### src/rtl/seq_ctrl_pkg.sv
// Shared encodings for the sequential RV64 control unit:
// opcodes, ALU codes, FSM states and instruction op classes.
package seq_ctrl_pkg;

   localparam logic [6:0] OP_R    = 7'b0110011;
   localparam logic [6:0] OP_IALU = 7'b0010011;
   localparam logic [6:0] OP_LD   = 7'b0000011;
   localparam logic [6:0] OP_SD   = 7'b0100011;
   localparam logic [6:0] OP_BEQ  = 7'b1100011;

   localparam logic [2:0] F3_ADD = 3'b000;
   localparam logic [2:0] F3_SLT = 3'b010;
   localparam logic [2:0] F3_DW  = 3'b011;
   localparam logic [2:0] F3_OR  = 3'b110;
   localparam logic [2:0] F3_AND = 3'b111;

   localparam logic [3:0] ALU_AND = 4'b0000;
   localparam logic [3:0] ALU_OR  = 4'b0001;
   localparam logic [3:0] ALU_ADD = 4'b0010;
   localparam logic [3:0] ALU_SUB = 4'b0110;
   localparam logic [3:0] ALU_SLT = 4'b0111;

   typedef enum logic [2:0] {
      S_IDLE   = 3'd0,
      S_FETCH  = 3'd1,
      S_DECODE = 3'd2,
      S_EXEC   = 3'd3,
      S_MEM    = 3'd4,
      S_WB     = 3'd5,
      S_HALT   = 3'd6
   } state_t;

   typedef enum logic [2:0] {
      CL_R,
      CL_IALU,
      CL_LD,
      CL_SD,
      CL_BEQ
   } op_class_t;

   // Classes whose ALU B operand is the immediate rather than rs2.
   function automatic logic uses_imm(op_class_t c);
      return (c == CL_IALU) || (c == CL_LD) || (c == CL_SD);
   endfunction

endpackage

### src/rtl/seq_ctrl_fsm_if.sv
// Datapath/memory handshake bundle between the control unit
// (master) and the datapath plus memories (slave).
interface seq_ctrl_fsm_if;

   logic [6:0] opcode;
   logic [2:0] funct3;
   logic       funct7_5;
   logic       zero;
   logic       imem_ready;
   logic       dmem_ready;

   logic       imem_req;
   logic       ir_write;
   logic       pc_write;
   logic       pc_src;
   logic       dmem_read;
   logic       dmem_write;
   logic       reg_write;
   logic       mem_to_reg;
   logic       alu_src_b;
   logic [3:0] alu_control;

   modport master (
      input  opcode, funct3, funct7_5, zero,
      input  imem_ready, dmem_ready,
      output imem_req, ir_write, pc_write, pc_src,
      output dmem_read, dmem_write, reg_write, mem_to_reg,
      output alu_src_b, alu_control
   );

   modport slave (
      output opcode, funct3, funct7_5, zero,
      output imem_ready, dmem_ready,
      input  imem_req, ir_write, pc_write, pc_src,
      input  dmem_read, dmem_write, reg_write, mem_to_reg,
      input  alu_src_b, alu_control
   );

endinterface

### src/rtl/seq_ctrl_fsm_alu_ctrl_decode.sv
// Combinational instruction classifier: maps opcode/funct fields
// to the ALU operation, op class and a legality flag.
module alu_ctrl_decode
   import seq_ctrl_pkg::*;
(
   input  logic [6:0] opcode,
   input  logic [2:0] funct3,
   input  logic       funct7_5,
   output logic [3:0] alu_control,
   output op_class_t  op_class,
   output logic       legal
);

   always_comb begin
      alu_control = ALU_ADD;
      op_class    = CL_R;
      legal       = 1'b0;
      case (opcode)
         OP_R: begin
            op_class = CL_R;
            case ({funct7_5, funct3})
               {1'b0, F3_ADD}: begin
                  alu_control = ALU_ADD;
                  legal       = 1'b1;
               end
               {1'b1, F3_ADD}: begin
                  alu_control = ALU_SUB;
                  legal       = 1'b1;
               end
               {1'b0, F3_AND}: begin
                  alu_control = ALU_AND;
                  legal       = 1'b1;
               end
               {1'b0, F3_OR}: begin
                  alu_control = ALU_OR;
                  legal       = 1'b1;
               end
               {1'b0, F3_SLT}: begin
                  alu_control = ALU_SLT;
                  legal       = 1'b1;
               end
               default: legal = 1'b0;
            endcase
         end
         // IR[30] is immediate data here, so it plays no part.
         OP_IALU: begin
            op_class = CL_IALU;
            case (funct3)
               F3_ADD: begin
                  alu_control = ALU_ADD;
                  legal       = 1'b1;
               end
               F3_AND: begin
                  alu_control = ALU_AND;
                  legal       = 1'b1;
               end
               F3_OR: begin
                  alu_control = ALU_OR;
                  legal       = 1'b1;
               end
               F3_SLT: begin
                  alu_control = ALU_SLT;
                  legal       = 1'b1;
               end
               default: legal = 1'b0;
            endcase
         end
         OP_LD: begin
            op_class    = CL_LD;
            alu_control = ALU_ADD;
            legal       = (funct3 == F3_DW);
         end
         OP_SD: begin
            op_class    = CL_SD;
            alu_control = ALU_ADD;
            legal       = (funct3 == F3_DW);
         end
         OP_BEQ: begin
            op_class    = CL_BEQ;
            alu_control = ALU_SUB;
            legal       = (funct3 == F3_ADD);
         end
         default: legal = 1'b0;
      endcase
   end

endmodule

### src/rtl/seq_ctrl_fsm.sv
// Multi-cycle control FSM for the sequential RV64 core: sequences
// fetch/decode/exec/mem/wb and drives the shared ALU and strobes.
module seq_ctrl_fsm
   import seq_ctrl_pkg::*;
#(
   parameter int CNT_W = 32
) (
   input  logic             clk,
   input  logic             reset,
   seq_ctrl_fsm_if.master   bus,
   output logic             illegal,
   output logic [2:0]       state_dbg,
   output logic [CNT_W-1:0] retired
);

   state_t     state;
   state_t     state_nx;
   op_class_t  cls_q;
   op_class_t  dec_cls;
   logic [3:0] alu_q;
   logic [3:0] dec_alu;
   logic       dec_legal;
   logic       retire;

   alu_ctrl_decode u_dec (
      .opcode      (bus.opcode),
      .funct3      (bus.funct3),
      .funct7_5    (bus.funct7_5),
      .alu_control (dec_alu),
      .op_class    (dec_cls),
      .legal       (dec_legal)
   );

   // Class and ALU op are captured once so later IR changes are inert.
   always_ff @(posedge clk or posedge reset) begin
      if (reset) begin
         state   <= S_IDLE;
         cls_q   <= CL_R;
         alu_q   <= ALU_ADD;
         illegal <= 1'b0;
         retired <= '0;
      end else begin
         state <= state_nx;
         if (state == S_DECODE) begin
            cls_q <= dec_cls;
            alu_q <= dec_alu;
            if (!dec_legal)
               illegal <= 1'b1;
         end
         if (retire)
            retired <= retired + CNT_W'(1);
      end
   end

   always_comb begin
      state_nx        = state;
      retire          = 1'b0;
      bus.imem_req    = 1'b0;
      bus.ir_write    = 1'b0;
      bus.pc_write    = 1'b0;
      bus.pc_src      = 1'b0;
      bus.dmem_read   = 1'b0;
      bus.dmem_write  = 1'b0;
      bus.reg_write   = 1'b0;
      bus.mem_to_reg  = 1'b0;
      bus.alu_src_b   = 1'b0;
      bus.alu_control = alu_q;
      unique case (state)
         S_IDLE: state_nx = S_FETCH;
         S_FETCH: begin
            bus.imem_req = 1'b1;
            if (bus.imem_ready) begin
               bus.ir_write = 1'b1;
               bus.pc_write = 1'b1;
               state_nx     = S_DECODE;
            end
         end
         S_DECODE: begin
            bus.alu_control = dec_alu;
            bus.alu_src_b   = dec_legal && uses_imm(dec_cls);
            state_nx        = dec_legal ? S_EXEC : S_HALT;
         end
         S_EXEC: begin
            bus.alu_src_b = uses_imm(cls_q);
            case (cls_q)
               CL_BEQ: begin
                  bus.pc_write = bus.zero;
                  bus.pc_src   = bus.zero;
                  retire       = 1'b1;
                  state_nx     = S_FETCH;
               end
               CL_LD, CL_SD: state_nx = S_MEM;
               default:      state_nx = S_WB;
            endcase
         end
         S_MEM: begin
            bus.alu_src_b = uses_imm(cls_q);
            if (cls_q == CL_LD) begin
               bus.dmem_read = 1'b1;
               if (bus.dmem_ready)
                  state_nx = S_WB;
            end else begin
               bus.dmem_write = 1'b1;
               if (bus.dmem_ready) begin
                  retire   = 1'b1;
                  state_nx = S_FETCH;
               end
            end
         end
         S_WB: begin
            bus.alu_src_b  = uses_imm(cls_q);
            bus.reg_write  = 1'b1;
            bus.mem_to_reg = (cls_q == CL_LD);
            retire         = 1'b1;
            state_nx       = S_FETCH;
         end
         S_HALT: state_nx = S_HALT;
         default: state_nx = S_IDLE;
      endcase
   end

   assign state_dbg = state;

endmodule

### src/flat_wrapper.sv
// flat-port wrapper written by rule: the top's interface ports become plain ports
module seq_ctrl_fsm_flat import seq_ctrl_pkg::*;
#(
   parameter int CNT_W = 32
)
  (clk, reset, illegal, state_dbg, retired, bus_opcode, bus_funct3, bus_funct7_5, bus_zero, bus_imem_ready, bus_dmem_ready, bus_imem_req, bus_ir_write, bus_pc_write, bus_pc_src, bus_dmem_read, bus_dmem_write, bus_reg_write, bus_mem_to_reg, bus_alu_src_b, bus_alu_control);
  seq_ctrl_fsm_if bus_i ();
  input  logic clk;
  input  logic reset;
  output logic illegal;
  output logic [2:0] state_dbg;
  output logic [CNT_W-1:0] retired;
  input wire logic [$bits(bus_i.opcode)-1:0] bus_opcode;
  input wire logic [$bits(bus_i.funct3)-1:0] bus_funct3;
  input wire logic [$bits(bus_i.funct7_5)-1:0] bus_funct7_5;
  input wire logic [$bits(bus_i.zero)-1:0] bus_zero;
  input wire logic [$bits(bus_i.imem_ready)-1:0] bus_imem_ready;
  input wire logic [$bits(bus_i.dmem_ready)-1:0] bus_dmem_ready;
  output wire logic [$bits(bus_i.imem_req)-1:0] bus_imem_req;
  output wire logic [$bits(bus_i.ir_write)-1:0] bus_ir_write;
  output wire logic [$bits(bus_i.pc_write)-1:0] bus_pc_write;
  output wire logic [$bits(bus_i.pc_src)-1:0] bus_pc_src;
  output wire logic [$bits(bus_i.dmem_read)-1:0] bus_dmem_read;
  output wire logic [$bits(bus_i.dmem_write)-1:0] bus_dmem_write;
  output wire logic [$bits(bus_i.reg_write)-1:0] bus_reg_write;
  output wire logic [$bits(bus_i.mem_to_reg)-1:0] bus_mem_to_reg;
  output wire logic [$bits(bus_i.alu_src_b)-1:0] bus_alu_src_b;
  output wire logic [$bits(bus_i.alu_control)-1:0] bus_alu_control;
  assign bus_i.opcode = bus_opcode;
  assign bus_i.funct3 = bus_funct3;
  assign bus_i.funct7_5 = bus_funct7_5;
  assign bus_i.zero = bus_zero;
  assign bus_i.imem_ready = bus_imem_ready;
  assign bus_i.dmem_ready = bus_dmem_ready;
  assign bus_imem_req = bus_i.imem_req;
  assign bus_ir_write = bus_i.ir_write;
  assign bus_pc_write = bus_i.pc_write;
  assign bus_pc_src = bus_i.pc_src;
  assign bus_dmem_read = bus_i.dmem_read;
  assign bus_dmem_write = bus_i.dmem_write;
  assign bus_reg_write = bus_i.reg_write;
  assign bus_mem_to_reg = bus_i.mem_to_reg;
  assign bus_alu_src_b = bus_i.alu_src_b;
  assign bus_alu_control = bus_i.alu_control;
  seq_ctrl_fsm #(.CNT_W(CNT_W)) u_core (.clk(clk), .reset(reset), .bus(bus_i), .illegal(illegal), .state_dbg(state_dbg), .retired(retired));
endmodule
### config.mk
export PLATFORM = ihp-sg13g2
export DESIGN_NAME = seq_ctrl_fsm_flat
export DESIGN_NICKNAME = d
export VERILOG_FILES = /design/src/rtl/seq_ctrl_pkg.sv /design/src/rtl/seq_ctrl_fsm_if.sv /design/src/rtl/seq_ctrl_fsm_alu_ctrl_decode.sv /design/src/rtl/seq_ctrl_fsm.sv /design/src/flat_wrapper.sv
export SDC_FILE = /design/constraint.sdc
export NUM_CORES = 1
export LEC_CHECK = 0
export ABC_AREA = 0
export BUFFER_PORTS_ARGS = -buffer_cell sg13g2_buf_4
export CAP_MARGIN = 30
export CORE_UTILIZATION = 30
export DETAILED_ROUTE_END_ITERATION = 6
export SYNTH_ARGS = -nofsm -noshare
export SYNTH_HDL_FRONTEND = slang
export SYNTH_HIERARCHICAL = 1
export SYNTH_SLANG_ARGS = --single-unit
export TNS_END_PERCENT = 20
### constraint.sdc
create_clock -name clk -period 1.3 [get_ports clk]
set_input_delay 0.065 -clock clk [delete_from_list [all_inputs] [get_ports clk]]
set_output_delay 0.065 -clock clk [all_outputs]
set_load 0.02 [all_outputs]
After elaboration in Yosys (flattened, before gate mapping)
Index checks and enable logic that the tools add are counted.
{ "word_totals": {"register_bits": 43, "latchBits": 0, "ramBits": 0, "rom_bits": 0, "n_memories": 0} }
{ "classes": {"add_sub_neg": 1, "mul": 0, "n_div": 0, "order_cmp": 0, "n_eq_ne": 28, "shift": 0, "muxes": 32, "bitwise": 1, "n_reduce_logical": 16} }
{ "op_table": {"columns": ["op", "n"], "rows": [
  ["32-bit by 1-bit adder with 32-bit output, second input constant", 1],
  ["3-bit by 2-bit equality test with 1-bit output, second input constant", 8],
  ["3-bit case mux with 4 select lines", 2],
  ["3-bit equality test, second input constant", 6],
  ["3-bit case mux with 3 select lines", 2],
  ["3-bit case mux with 6 select lines", 1],
  ["1-bit two-way mux", 16],
  ["3-bit two-way mux", 5],
  ["7-bit by 6-bit equality test with 1-bit output, second input constant", 2],
  ["3-bit by 1-bit equality test with 1-bit output, second input constant", 3],
  ["4-bit by 3-bit equality test with 1-bit output, second input constant", 2],
  ["7-bit by 2-bit equality test with 1-bit output, second input constant", 1],
  ["7-bit by 5-bit equality test with 1-bit output, second input constant", 1],
  ["7-bit equality test, second input constant", 1],
  ["3-bit logical NOT", 2],
  ["3-bit case mux with 2 select lines", 1],
  ["2-bit OR reduction", 3],
  ["5-bit OR reduction", 1],
  ["4-bit by 2-bit equality test with 1-bit output, second input constant", 1],
  ["4-bit equality test, second input constant", 1],
  ["4-bit logical NOT", 1],
  ["1-bit logical OR", 4],
  ["4-bit two-way mux", 1],
  ["2-bit != test, second input constant", 2],
  ["8 further kinds", 10]
]} }

Longest topological paths before layout
Gate-level depths: netlist (run 1).
{ "logic_depth": {"ltp_word": 7, "mapped_depth": 10, "mapped_depth_nobuf": 9} }

Modules after synthesis
The synthesis (run 1) kept the hierarchy.
{ "modules_own_cells": {"columns": ["mod", "n_inst", "cells_each", "area_per_inst_um2", "seq_area_each_um2"], "rows": [
  ["seq_ctrl_fsm", 1, 204, 3770.3, 2106.5],
  ["alu_ctrl_decode", 1, 31, 310.2, 0.0]
]} }

Worst setup path after synthesis (run 1)
Ideal clock, no wire load.
{ "synth_path": {"kind": "flip-flop to flip-flop", "from": "register u_core.retired[7]", "to": "register u_core.retired[28]", "arrival_time_ns": 1.259, "required_ns": 1.171, "path_slack_ns": -0.088, "path_stages_with_launch": 6, "path_buffers": 0, "path_cell_list": "dfrbpq_1 -> nand4_1 -> nor4_2 -> nand4_1 -> nor3_1 -> xnor2_1"} }
{ "synth_between": {"elab_chain_cells": 1} }
{ "synth_lines": {"columns": ["item", "line_no", "source"], "rows": [
  ["start, declared", "seq_ctrl_fsm.sv:13", "output logic [CNT_W-1:0] retired"],
  ["start signal, assigned", "seq_ctrl_fsm.sv:51", "retired <= retired + CNT_W'(1);"],
  ["32-bit by 1-bit adder with 32-bit output", "seq_ctrl_fsm.sv:51", null]
]} }
Every way passes these cells.
A chain may end at the register's enable or synchronous reset.

Worst setup path after layout (run 1)
{ "layout_path": {"from": "register u_core.retired[9]", "to": "register u_core.retired[29]"} }
Same word-level chain as after synthesis.

==> results of run 1 <==
-- state kept, by name, indices dropped and copies added (netlist names) --
| name | flops |
|---|---|
| u_core/state_dbg | 3 |
| u_core/alu_q | 4 |
| u_core/cls_q | 3 |
| u_core/retired | 32 |
| u_core/illegal | 1 |
-- per-layer routing --
layer,vias up,GRT usage,wire length (um)
Metal3,26,0.0751,3520
Metal5,-,0,7
Metal1,1027,-,-
Metal2,818,0.126,4300
Metal4,2,0,154
-- path summary, 6_finish.rpt --
kind	startpoint	end	slack [ns]	depth (start not counted)
setup / recovery	u_core/retired[9]$_DFFE_PP0P_	u_core/retired[29]$_DFFE_PP0P_	0.07	6
hold / removal	bus_imem_ready	u_core/state_dbg[1]$_DFFE_PP0P_	0.06	3
setup reg to reg	u_core/retired[9]$_DFFE_PP0P_	u_core/retired[29]$_DFFE_PP0P_	0.07	6
hold reg to reg	u_core/retired[31]$_DFFE_PP0P_	u_core/retired[31]$_DFFE_PP0P_	0.29	1
max in group asynchronous	reset	u_core/retired[16]$_DFFE_PP0P_	0.81	3
min in group asynchronous	reset	u_core/retired[0]$_DFFE_PP0P_	0.28	3
-- what timing repair did --
| action | CTS | global route |
|---|---|---|
| resized for setup | 3 | 19 |
| setup buffers | 2 | 2 |
| endpoints found under the setup margin | 1 | 24 |
| pin swaps | 1 | 11 |
| hold buffers | 0 | 0 |
| hold endpoints to repair | 0 | 0 |
-- cell usage in the layout, fill, tap and decap left out, types with 3 or more instances in the layout --
cell type / Yosys / routed
nor4_2: 3 / 4
nor3_2: 0 / 6
nand3_1: 7 / 7
dfrbpq_2: 0 / 8
inv_1: 20 / 25
a21o_1: 4 / 4
buf_8: 1 / 3
and3_1: 3 / 3
buf_2: 4 / 7
nor2_1: 25 / 24
nand4_1: 11 / 11
nand2_1: 13 / 11
buf_1: 2 / 24
mux2_1: 5 / 5
dfrbpq_1: 43 / 35
nor2b_1: 5 / 5
nand3b_1: 3 / 3
nand2b_1: 7 / 7
xor2_1: 17 / 17
nor3_1: 16 / 10
o21ai_1: 9 / 9
and2_1: 4 / 4
buf_4: 1 / 72
xnor2_1: 17 / 17
-- final cells by class --
type	instances	area (sq um)
fillers	823	7720
flip-flops and latches	43	2120
multi-input cells	163	1840
repair buffers	97	1220
clock buffers	9	131
inverters	20	109
clock inverters	5	27.2
tie cells	1	7.26
-- cells in the mapped netlist, types with 4 or more instances --
cell	count
nor2_1	25
nand3_1	7
buf_2	4
a21o_1	4
nand2_1	13
o21ai_1	9
xor2_1	17
nand2b_1	7
nand4_1	11
and2_1	4
nor2b_1	5
xnor2_1	17
inv_1	20
mux2_1	5
dfrbpq_1	43
nor3_1	16
-- worst min-delay path: stages --
cell and delay [ns]:
buf_4 0.06, nand2_1 0.06, nand2_1 0.06
-- cell families (layout without fill, tap and decap cells) --
logic type | count (synthesis) | count (layout) | share of synthesized area
and+or+nand+nor | 107 | 107 | 0.247
DFF | 43 | 43 | 0.516
xor gates and xnor gates | 34 | 34 | 0.121
buffers and inverters | 28 | 131 | 0.0485
AOI/OAI and AO/OA | 17 | 17 | 0.0436
muxes | 5 | 5 | 0.0222
other | 1 | 1 | 0.00178
-- power by group --
part / switching (mW) / internal [mW] / total (mW)
logic: 0.463 / 0.493 / 0.956
clock network: 0.290 / 0.266 / 0.556
registers: 0.103 / 2.01 / 2.11
-- metrics by stage --
step	cells	TNS, ns	area [sq um]
global placement	320	0	5160
CTS	336	0	5350
floorplan	235	-0.224	4120
global route	338	-0.143	5450
detailed placement	320	0	5160
finish	338	0	5450
==> metrics, run 1 <==
status completed; Final Total Pwr 3.63 mW; WP buf/inv 1; I/O pin total 65; vias in the first global route 1958; Setup crit end kind flop; GRT overflow 0; sequential area share after synthesis 0.516; Worst Skew 0.00455 ns; Via density 5.54; ant diodes 0; top-area cell type share of the netlist area 0.516; 1st-iter DRT viols 89; post-synth cell types 33; pin count of the biggest net entering global routing 9; Mapped Area 4080 sq um; final setup fails 0; share of layout cells above drive strength 1 0.317; Final #Nets 351; H-tree levels 3; DIE AREA 23000 sq um; Global Route Usage Sum 0.0486; post-synth top area cell dfrbpq_1; #FFs+latches synth 43; final core occ 0.414; Num CTS Buffers 9; max-fanout violation count 0; Yosys warning count 5; final hold vios 0; maximum VDD drop 7810 uV; core box area 13200 sq um; drt pass-1 iters 4; slowest stage delay, CP 0.21 ns; crit-path cells nand4_1, nor4_2, nand4_1, buf_2, nor4_2, xor2_1; max_cap viols 0; CTS tree done; Final Wtd Congestion 0.511; post-DP HPWL 6.29 mm; initial antenna violation count 0; DRC viols 0; Final Slew Violations 0; tap cells 0; Slew @ Worst Pin 0.241 ns; root buffer cell buf_4; CP Class flop to flop; final hold slack 0.0634 ns; I/O Buffers 64; syn nets 251; Fmax achieved 810 MHz; Worst-path clk slew 0.04 ns; post-place setup slack 0.0333 ns; WL final 7.98 mm; CP startpoint kind flop; Final Critical Period 1.23 ns; Synth-to-Final Area Change 33.7%; Initial Utilization 0.310; CP arrival 1.34 ns; Longest Clk Path Bufs 2; final worst slack 0.0660 ns; dominant cells by area after synthesis dfrbpq_1 52%, xnor2_1 6.0%, xor2_1 6.0%; Worst slew margin 0.904; period utilization 0.949; P_leak 514 nW; num rows 30; Die X 152 um; CP delay by family, top simple AND/OR/NAND/NOR gates; unrepaired setup endpoints after global routing yes; Pwr per Cell Area 665 nW/um^2; first-pass GRT wire length 12.7 mm; Mapped Avg Cell Area 17.4 sq um; Clock Latency Late Sink 0.22 ns; CP max stage cell dfrbpq_2; routed len/inst 23.6 um; worst hold path class input pin to flop; top_reg_cell synth dfrbpq_1; WP data required 1.40 ns; die height 152 um; DR vias 1873; CTS Sinks 43; crit-path max FO 3; Mapped Cells 235; antenna viol nets, final 0
No activity file was read; power rests on OpenSTA's default activity.
==> inputs of run 2 (changes only) <==
- CORE_UTILIZATION: 30 -> 42
- MAX_ROUTING_LAYER: not set -> Metal4
- PLACE_DENSITY: not set -> 0.69
==> run 2 against run 1 <==
  * Routed wire length decreased by 1.1%
  * Cell count increased by 1.8%
  * Critical endpoint unchanged
  * Highest routed layer is now Metal4
  * First-iteration DRC count increased by 20%
  * Register-to-register slack got worse by 0.02 ns
  * Final area increased by 0.60%
==> metrics, run 2 (same netlist as run 1, synthesis figures left out) <==
status completed; crit-path max FO 3 (unchanged); I/O Buffers 64 (unchanged); Final Slew Violations 0 (unchanged); maximum VDD drop 6050 uV (-23%); Reg-to-Reg End u_core/retired[29]$_DFFE_PP0P_; CTS Sinks 43 (unchanged); period utilization 0.968 (+0.0186); num rows 25 (-17%); most common library cell in the layout ignoring fill and taps buf_4; # fillers 507 (-38%); Pwr per Cell Area 658 nW/um^2 (-1.0%); Worst-path clk slew 0.04 ns (about the same); first-pass GRT wire length 12.3 mm (-3.1%); Clock Latency Late Sink 0.22 ns (about the same); Worst R2R Path Depth 6 (unchanged); final setup fails 0 (unchanged); Num CTS Buffers 9 (unchanged); Longest Clk Path Bufs 2 (unchanged); Metal3 wire length 3.24 mm (-8.0%); core box area 9250 sq um (-30%); Largest Register u_core/retired; pin count of the biggest net entering global routing 9 (unchanged); R2R Setup Slk 0.04 ns (-0.02 ns); wl on Metal2 4.58 mm (+6.5%); DIE AREA 17800 sq um (-22%); I/O pin total 65 (unchanged); FF+latch area 2120 sq um (unchanged); DR vias 1899 (+1.4%); worst hold path class input pin to flop; WP data required 1.39 ns (about the same); hold_buf cts 0 (unchanged); hold path cells 3 (unchanged); R2R Path Start u_core/retired[9]$_DFFE_PP0P_; DRC viols 0 (unchanged); CP Class flop to flop; Slew @ Worst Pin 0.246 ns (+0.00487 ns); CP arrival 1.35 ns (about the same); initial antenna violation count 0 (unchanged); Worst Skew 0.00608 ns (+0.00153 ns); Global Route Usage Sum 0.0857 (+0.0371); antenna viol nets, final 0 (unchanged); P_leak 269 nW (-48%); Via density 5.52 (-0.38%); GRT overflow 0 (unchanged); Synth-to-Final Area Change 34.5%; Metal4 routed WL 79 um (-49%); top sig layer Metal4; largest registers u_core/retired (32), u_core/alu_q (4); max_cap viols 0 (unchanged); root buffer cell buf_4; WHS Endpoint u_core/state_dbg[1]$_DFFE_PP0P_; final hold vios 0 (unchanged); Final Wtd Congestion 0.649 (+27%); WL final 7.90 mm (-1.1%); post-DP HPWL 6.20 mm (-1.4%); H-tree levels 3 (unchanged); unrepaired setup endpoints after global routing yes; most frequent cells in the layout 74 x buf_4, 35 x dfrbpq_1, 28 x buf_1; vias in the first global route 1963 (+0.26%); Multi-input gate area 1810 sq um (-1.4%); Setup crit end kind flop; Die X 134 um (-12%); CTS tree done; max reg flops 32 (unchanged); Fmax achieved 795 MHz (-1.9%); Worst slew margin 0.902 (-0.00194); die height 134 um (-12%); share of layout cells above drive strength 1 0.305 (-0.0113); Final Critical Period 1.26 ns (+0.0242 ns); ant diodes 0 (unchanged); Hold Path Origin bus_imem_ready; 1st-iter DRT viols 107 (+20%); Final #Nets 356 (+1.4%); drt pass-1 iters 4 (unchanged); TNS Setup 0 ns (unchanged); tap cells 0 (unchanged); max-fanout violation count 0 (unchanged); CP startpoint kind flop; final hold slack 0.0382 ns (-0.0253 ns); routed len/inst 23.0 um (-2.8%); Initial Utilization 0.441 (+0.131)
## run 2: cell types whose count changed in the layout (fill, tap and decap cells not counted), sizes merged
cell | before | now
buf | 106 | 112
## run 2: area by class of cell
| class | count | area share |
|---|---|---|
| clock buffers | 10 | 0.0251 |
| clock inverters | 5 | 0.00496 |
| inverters | 20 | 0.0198 |
| multi-input cells | 163 | 0.330 |
| flip-flops and latches | 43 | 0.387 |
| tie cells | 1 | 0.00132 |
| repair buffers | 102 | 0.232 |
## run 2: worst max-delay path, cell delays in order, from the launching register on
cell and delay (ns):
dfrbpq_2 0.20, nand4_1 0.20, nor4_2 0.24, nand4_1 0.14, buf_2 0.12, nor4_2 0.10
xor2_1 0.13
## run 2: worst max path at each step
stage                     cells after the start  slack (ns)                       startpoint                        endpoint
after floorplan                               5       -0.03    u_core/retired[6]$_DFFE_PP0P_  u_core/retired[29]$_DFFE_PP0P_
after global placement                        5        0.08   u_core/retired[15]$_DFFE_PP0P_  u_core/retired[29]$_DFFE_PP0P_
after detailed placement                      7     0.00003  u_core/state_dbg[0]$_DFFE_PP0P_  u_core/retired[25]$_DFFE_PP0P_
after CTS                                     6        0.01   u_core/retired[15]$_DFFE_PP0P_  u_core/retired[29]$_DFFE_PP0P_
after global routing                          6       -0.05    u_core/retired[9]$_DFFE_PP0P_  u_core/retired[29]$_DFFE_PP0P_
final                                         6        0.04    u_core/retired[9]$_DFFE_PP0P_  u_core/retired[29]$_DFFE_PP0P_
## run 2: layer usage
| metal | GRT usage | vias to the layer above |
|---|---|---|
| Metal3 | 0.0914 | 22 |
| Metal5 | - | - |
| Metal2 | 0.164 | 841 |
| Metal1 | - | 1036 |
| Metal4 | 0 | 0 |
## run 2: per-stage QoR
| step | std cells | power, mW | util | cell area (sq um) | setup WS, ns |
|---|---|---|---|---|---|
| CTS | 335 | 3.62 | 0.581 | 5370 | 0.0149 |
| global route | 344 | 3.79 | 0.593 | 5490 | -0.0471 |
| finish | 344 | 3.61 | 0.593 | 5490 | 0.0418 |
| detailed placement | 319 | 3.03 | 0.560 | 5180 | 0.0000264 |
| floorplan | 235 | 2.65 | - | 4120 | -0.0312 |
| global placement | 319 | 3.02 | 0.560 | 5180 | 0.0832 |
## run 2: power breakdown
group | total [mW] | internal, mW | switching [mW]
combinational | 0.934 | 0.475 | 0.459
clock | 0.571 | 0.275 | 0.297
sequential | 2.11 | 2.01 | 0.0923
total | 3.61 | 2.76 | 0.848
## run 2: what timing repair did
item                                    CTS  global route
pin swaps                                 3            13
hold endpoints to repair                  0             0
setup buffers                             1             9
cloned                                    0             0
gates resized for setup                   6             9
endpoints found under the setup margin    7            24
==> inputs of run 3 (changes only) <==
- CORE_UTILIZATION: 42 -> 45
- PLACE_DENSITY: 0.69 -> 0.73
==> run 3 against run 2 <==
  * First-iteration DRC count shrank 9.3%
  * Final area down 1.2%
  * Cell count fell by 2.3%
  * Combinational power rose by 3.4%
  * Routed wire length down 2.8%
  * Power grew 1.3%
  * Sequential share of layout area is 0.43 points higher
  * Die area fell by 4.9%
  * Fmax grew 1.4%
  * Sequential cell count did not move
  * Clock-buffer cell count up 1
  * Critical path type unchanged
==> metrics, run 3 (same netlist as run 1, synthesis figures left out) <==
# fillers 451 (-11%); num rows 24 (-4.0%); I/O Buffers 64 (unchanged); FF+latch area 2120 sq um (about the same); core box area 8580 sq um (-7.3%); tap cells 0 (unchanged); Worst slew margin 0.907 (+0.00550); Final #Nets 347 (-2.5%); drt pass-1 iters 4 (unchanged); I/O pin total 65 (unchanged); max-fanout violation count 0 (unchanged); WL final 7.67 mm (-2.8%); CTS Sinks 43 (unchanged); Slew @ Worst Pin 0.232 ns (-0.0138 ns); CP Class flop to flop; WP data required 1.40 ns (about the same); ant diodes 0 (unchanged); initial antenna violation count 0 (unchanged); GRT overflow 0 (unchanged); period utilization 0.954 (-0.0134); hold_buf cts 0 (unchanged); worst hold path class input pin to flop; routed len/inst 22.8 um (-0.51%); unrepaired setup endpoints after global routing yes; Largest Register u_core/retired; root buffer cell buf_4; Final Total Pwr 3.66 mW (+1.3%); P_leak 234 nW (-13%); most common library cell in the layout ignoring fill and taps buf_4; Synth-to-Final Area Change 32.9%; share of layout cells above drive strength 1 0.315 (+0.0102); status completed; antenna viol nets, final 0 (unchanged); H-tree levels 3 (unchanged); largest registers u_core/retired (32), u_core/alu_q (4); Worst-path clk slew 0.04 ns (about the same); Via density 5.42 (-1.8%); Multi-input gate area 1810 sq um (-0.10%); first-pass GRT wire length 12.3 mm (-0.58%); Final Wtd Congestion 0.645 (-0.66%); dpl cells 316 (-0.94%); Setup crit end kind flop; CP startpoint kind flop; Worst Skew 0.00897 ns (+0.00289 ns); vias in the first global route 1938 (-1.3%); max reg flops 32 (unchanged); Pwr per Cell Area 675 nW/um^2 (+2.5%); final hold vios 0 (unchanged); 1st-iter DRT viols 97 (-9.3%); DIE AREA 17000 sq um (-4.9%); Global Route Usage Sum 0.0888 (+0.00302); Clock Latency Late Sink 0.23 ns (about the same); DR vias 1822 (-4.1%); Fmax achieved 806 MHz (+1.4%); CTS tree done; CP arrival 1.34 ns (about the same); Final Non-Filler Cells 336 (-2.3%); Die X 130 um (-2.5%); final setup fails 0 (unchanged); Longest Clk Path Bufs 2 (unchanged); crit-path max FO 4 (+1); Final Critical Period 1.24 ns (-0.0174 ns); maximum VDD drop 4570 uV (-24%); Initial Utilization 0.476 (+0.0347); Final Slew Violations 0 (unchanged); most frequent cells in the layout 75 x buf_4, 36 x dfrbpq_1, 25 x nor2_1; pin count of the biggest net entering global routing 9 (unchanged); max_cap viols 0 (unchanged); Num CTS Buffers 9 (unchanged); die height 130 um (-2.5%); DRC viols 0 (unchanged); post-DP HPWL 6.07 mm (-2.1%)
==> run 3: timing repair <==
action                     in CTS  in global routing
resized for setup               4                 13
pin swaps                       0                  6
setup endpoints to repair       5                 24
setup buffers                   0                  4
==> run 3: layout make-up <==
type                    count  share of cell area
multi-input cells         163               0.334
clock inverters             5             0.00502
repair buffers             93               0.222
tie cells                   1             0.00134
inverters                  20              0.0204
flip-flops and latches     43               0.391
clock buffers              11              0.0268
==> run 3: path summary, 6_finish.rpt <==
kind | start | endpoint | slack, ns | depth (start not counted)
setup / recovery | u_core/retired[7]$_DFFE_PP0P_ | u_core/retired[29]$_DFFE_PP0P_ | 0.06 | 6
setup reg to reg | u_core/retired[7]$_DFFE_PP0P_ | u_core/retired[29]$_DFFE_PP0P_ | 0.06 | 6
min in group asynchronous | reset | u_core/cls_q[0]$_DFFE_PP0P_ | 0.17 | 2
hold reg to reg | u_core/retired[31]$_DFFE_PP0P_ | u_core/retired[31]$_DFFE_PP0P_ | 0.29 | 1
hold / removal | bus_imem_ready | u_core/state_dbg[1]$_DFFE_PP0P_ | 0.03 | 3
max in group asynchronous | reset | u_core/retired[28]$_DFFE_PP0P_ | 0.75 | 4
==> run 3: routing by layer <==
layer | global-route usage | vias up | wire length (um)
Metal2 | 0.163 | 786 | 4310
Metal3 | 0.0996 | 14 | 3280
Metal4 | 0 | 0 | 89
Metal1 | - | 1022 | -
Metal5 | - | - | 0
==> run 3: critical path, cell delays in order, from the launching register on <==
cell,delay (ns)
dfrbpq_2,0.21
nand4_1,0.18
nor4_2,0.22
nand4_1,0.14
buf_2,0.13
nor4_2,0.13
xor2_1,0.12
==> run 3: through the flow <==
step	hold slack (ns)	cell area, sq um	utilization	TNS [ns]	setup WS [ns]
6_report	0.0346	5420	0.632	0	0.0593
5_1_grt	0.0287	5420	0.632	-0.194	-0.0428
4_1_cts	0.0245	5320	0.620	0	0.0187
3_5_place_dp	0.272	5140	0.599	0	0.0495
3_3_place_gp	0.260	5140	0.599	0	0.107
2_1_floorplan	0.183	4120	-	-0.224	-0.0312
==> run 3: power by group <==
part           internal, mW  switching, mW  total [mW]
Combinational         0.499          0.467       0.966
Clock                 0.283          0.301       0.584
Sequential             2.01         0.0976        2.11
Total                  2.79          0.865        3.66
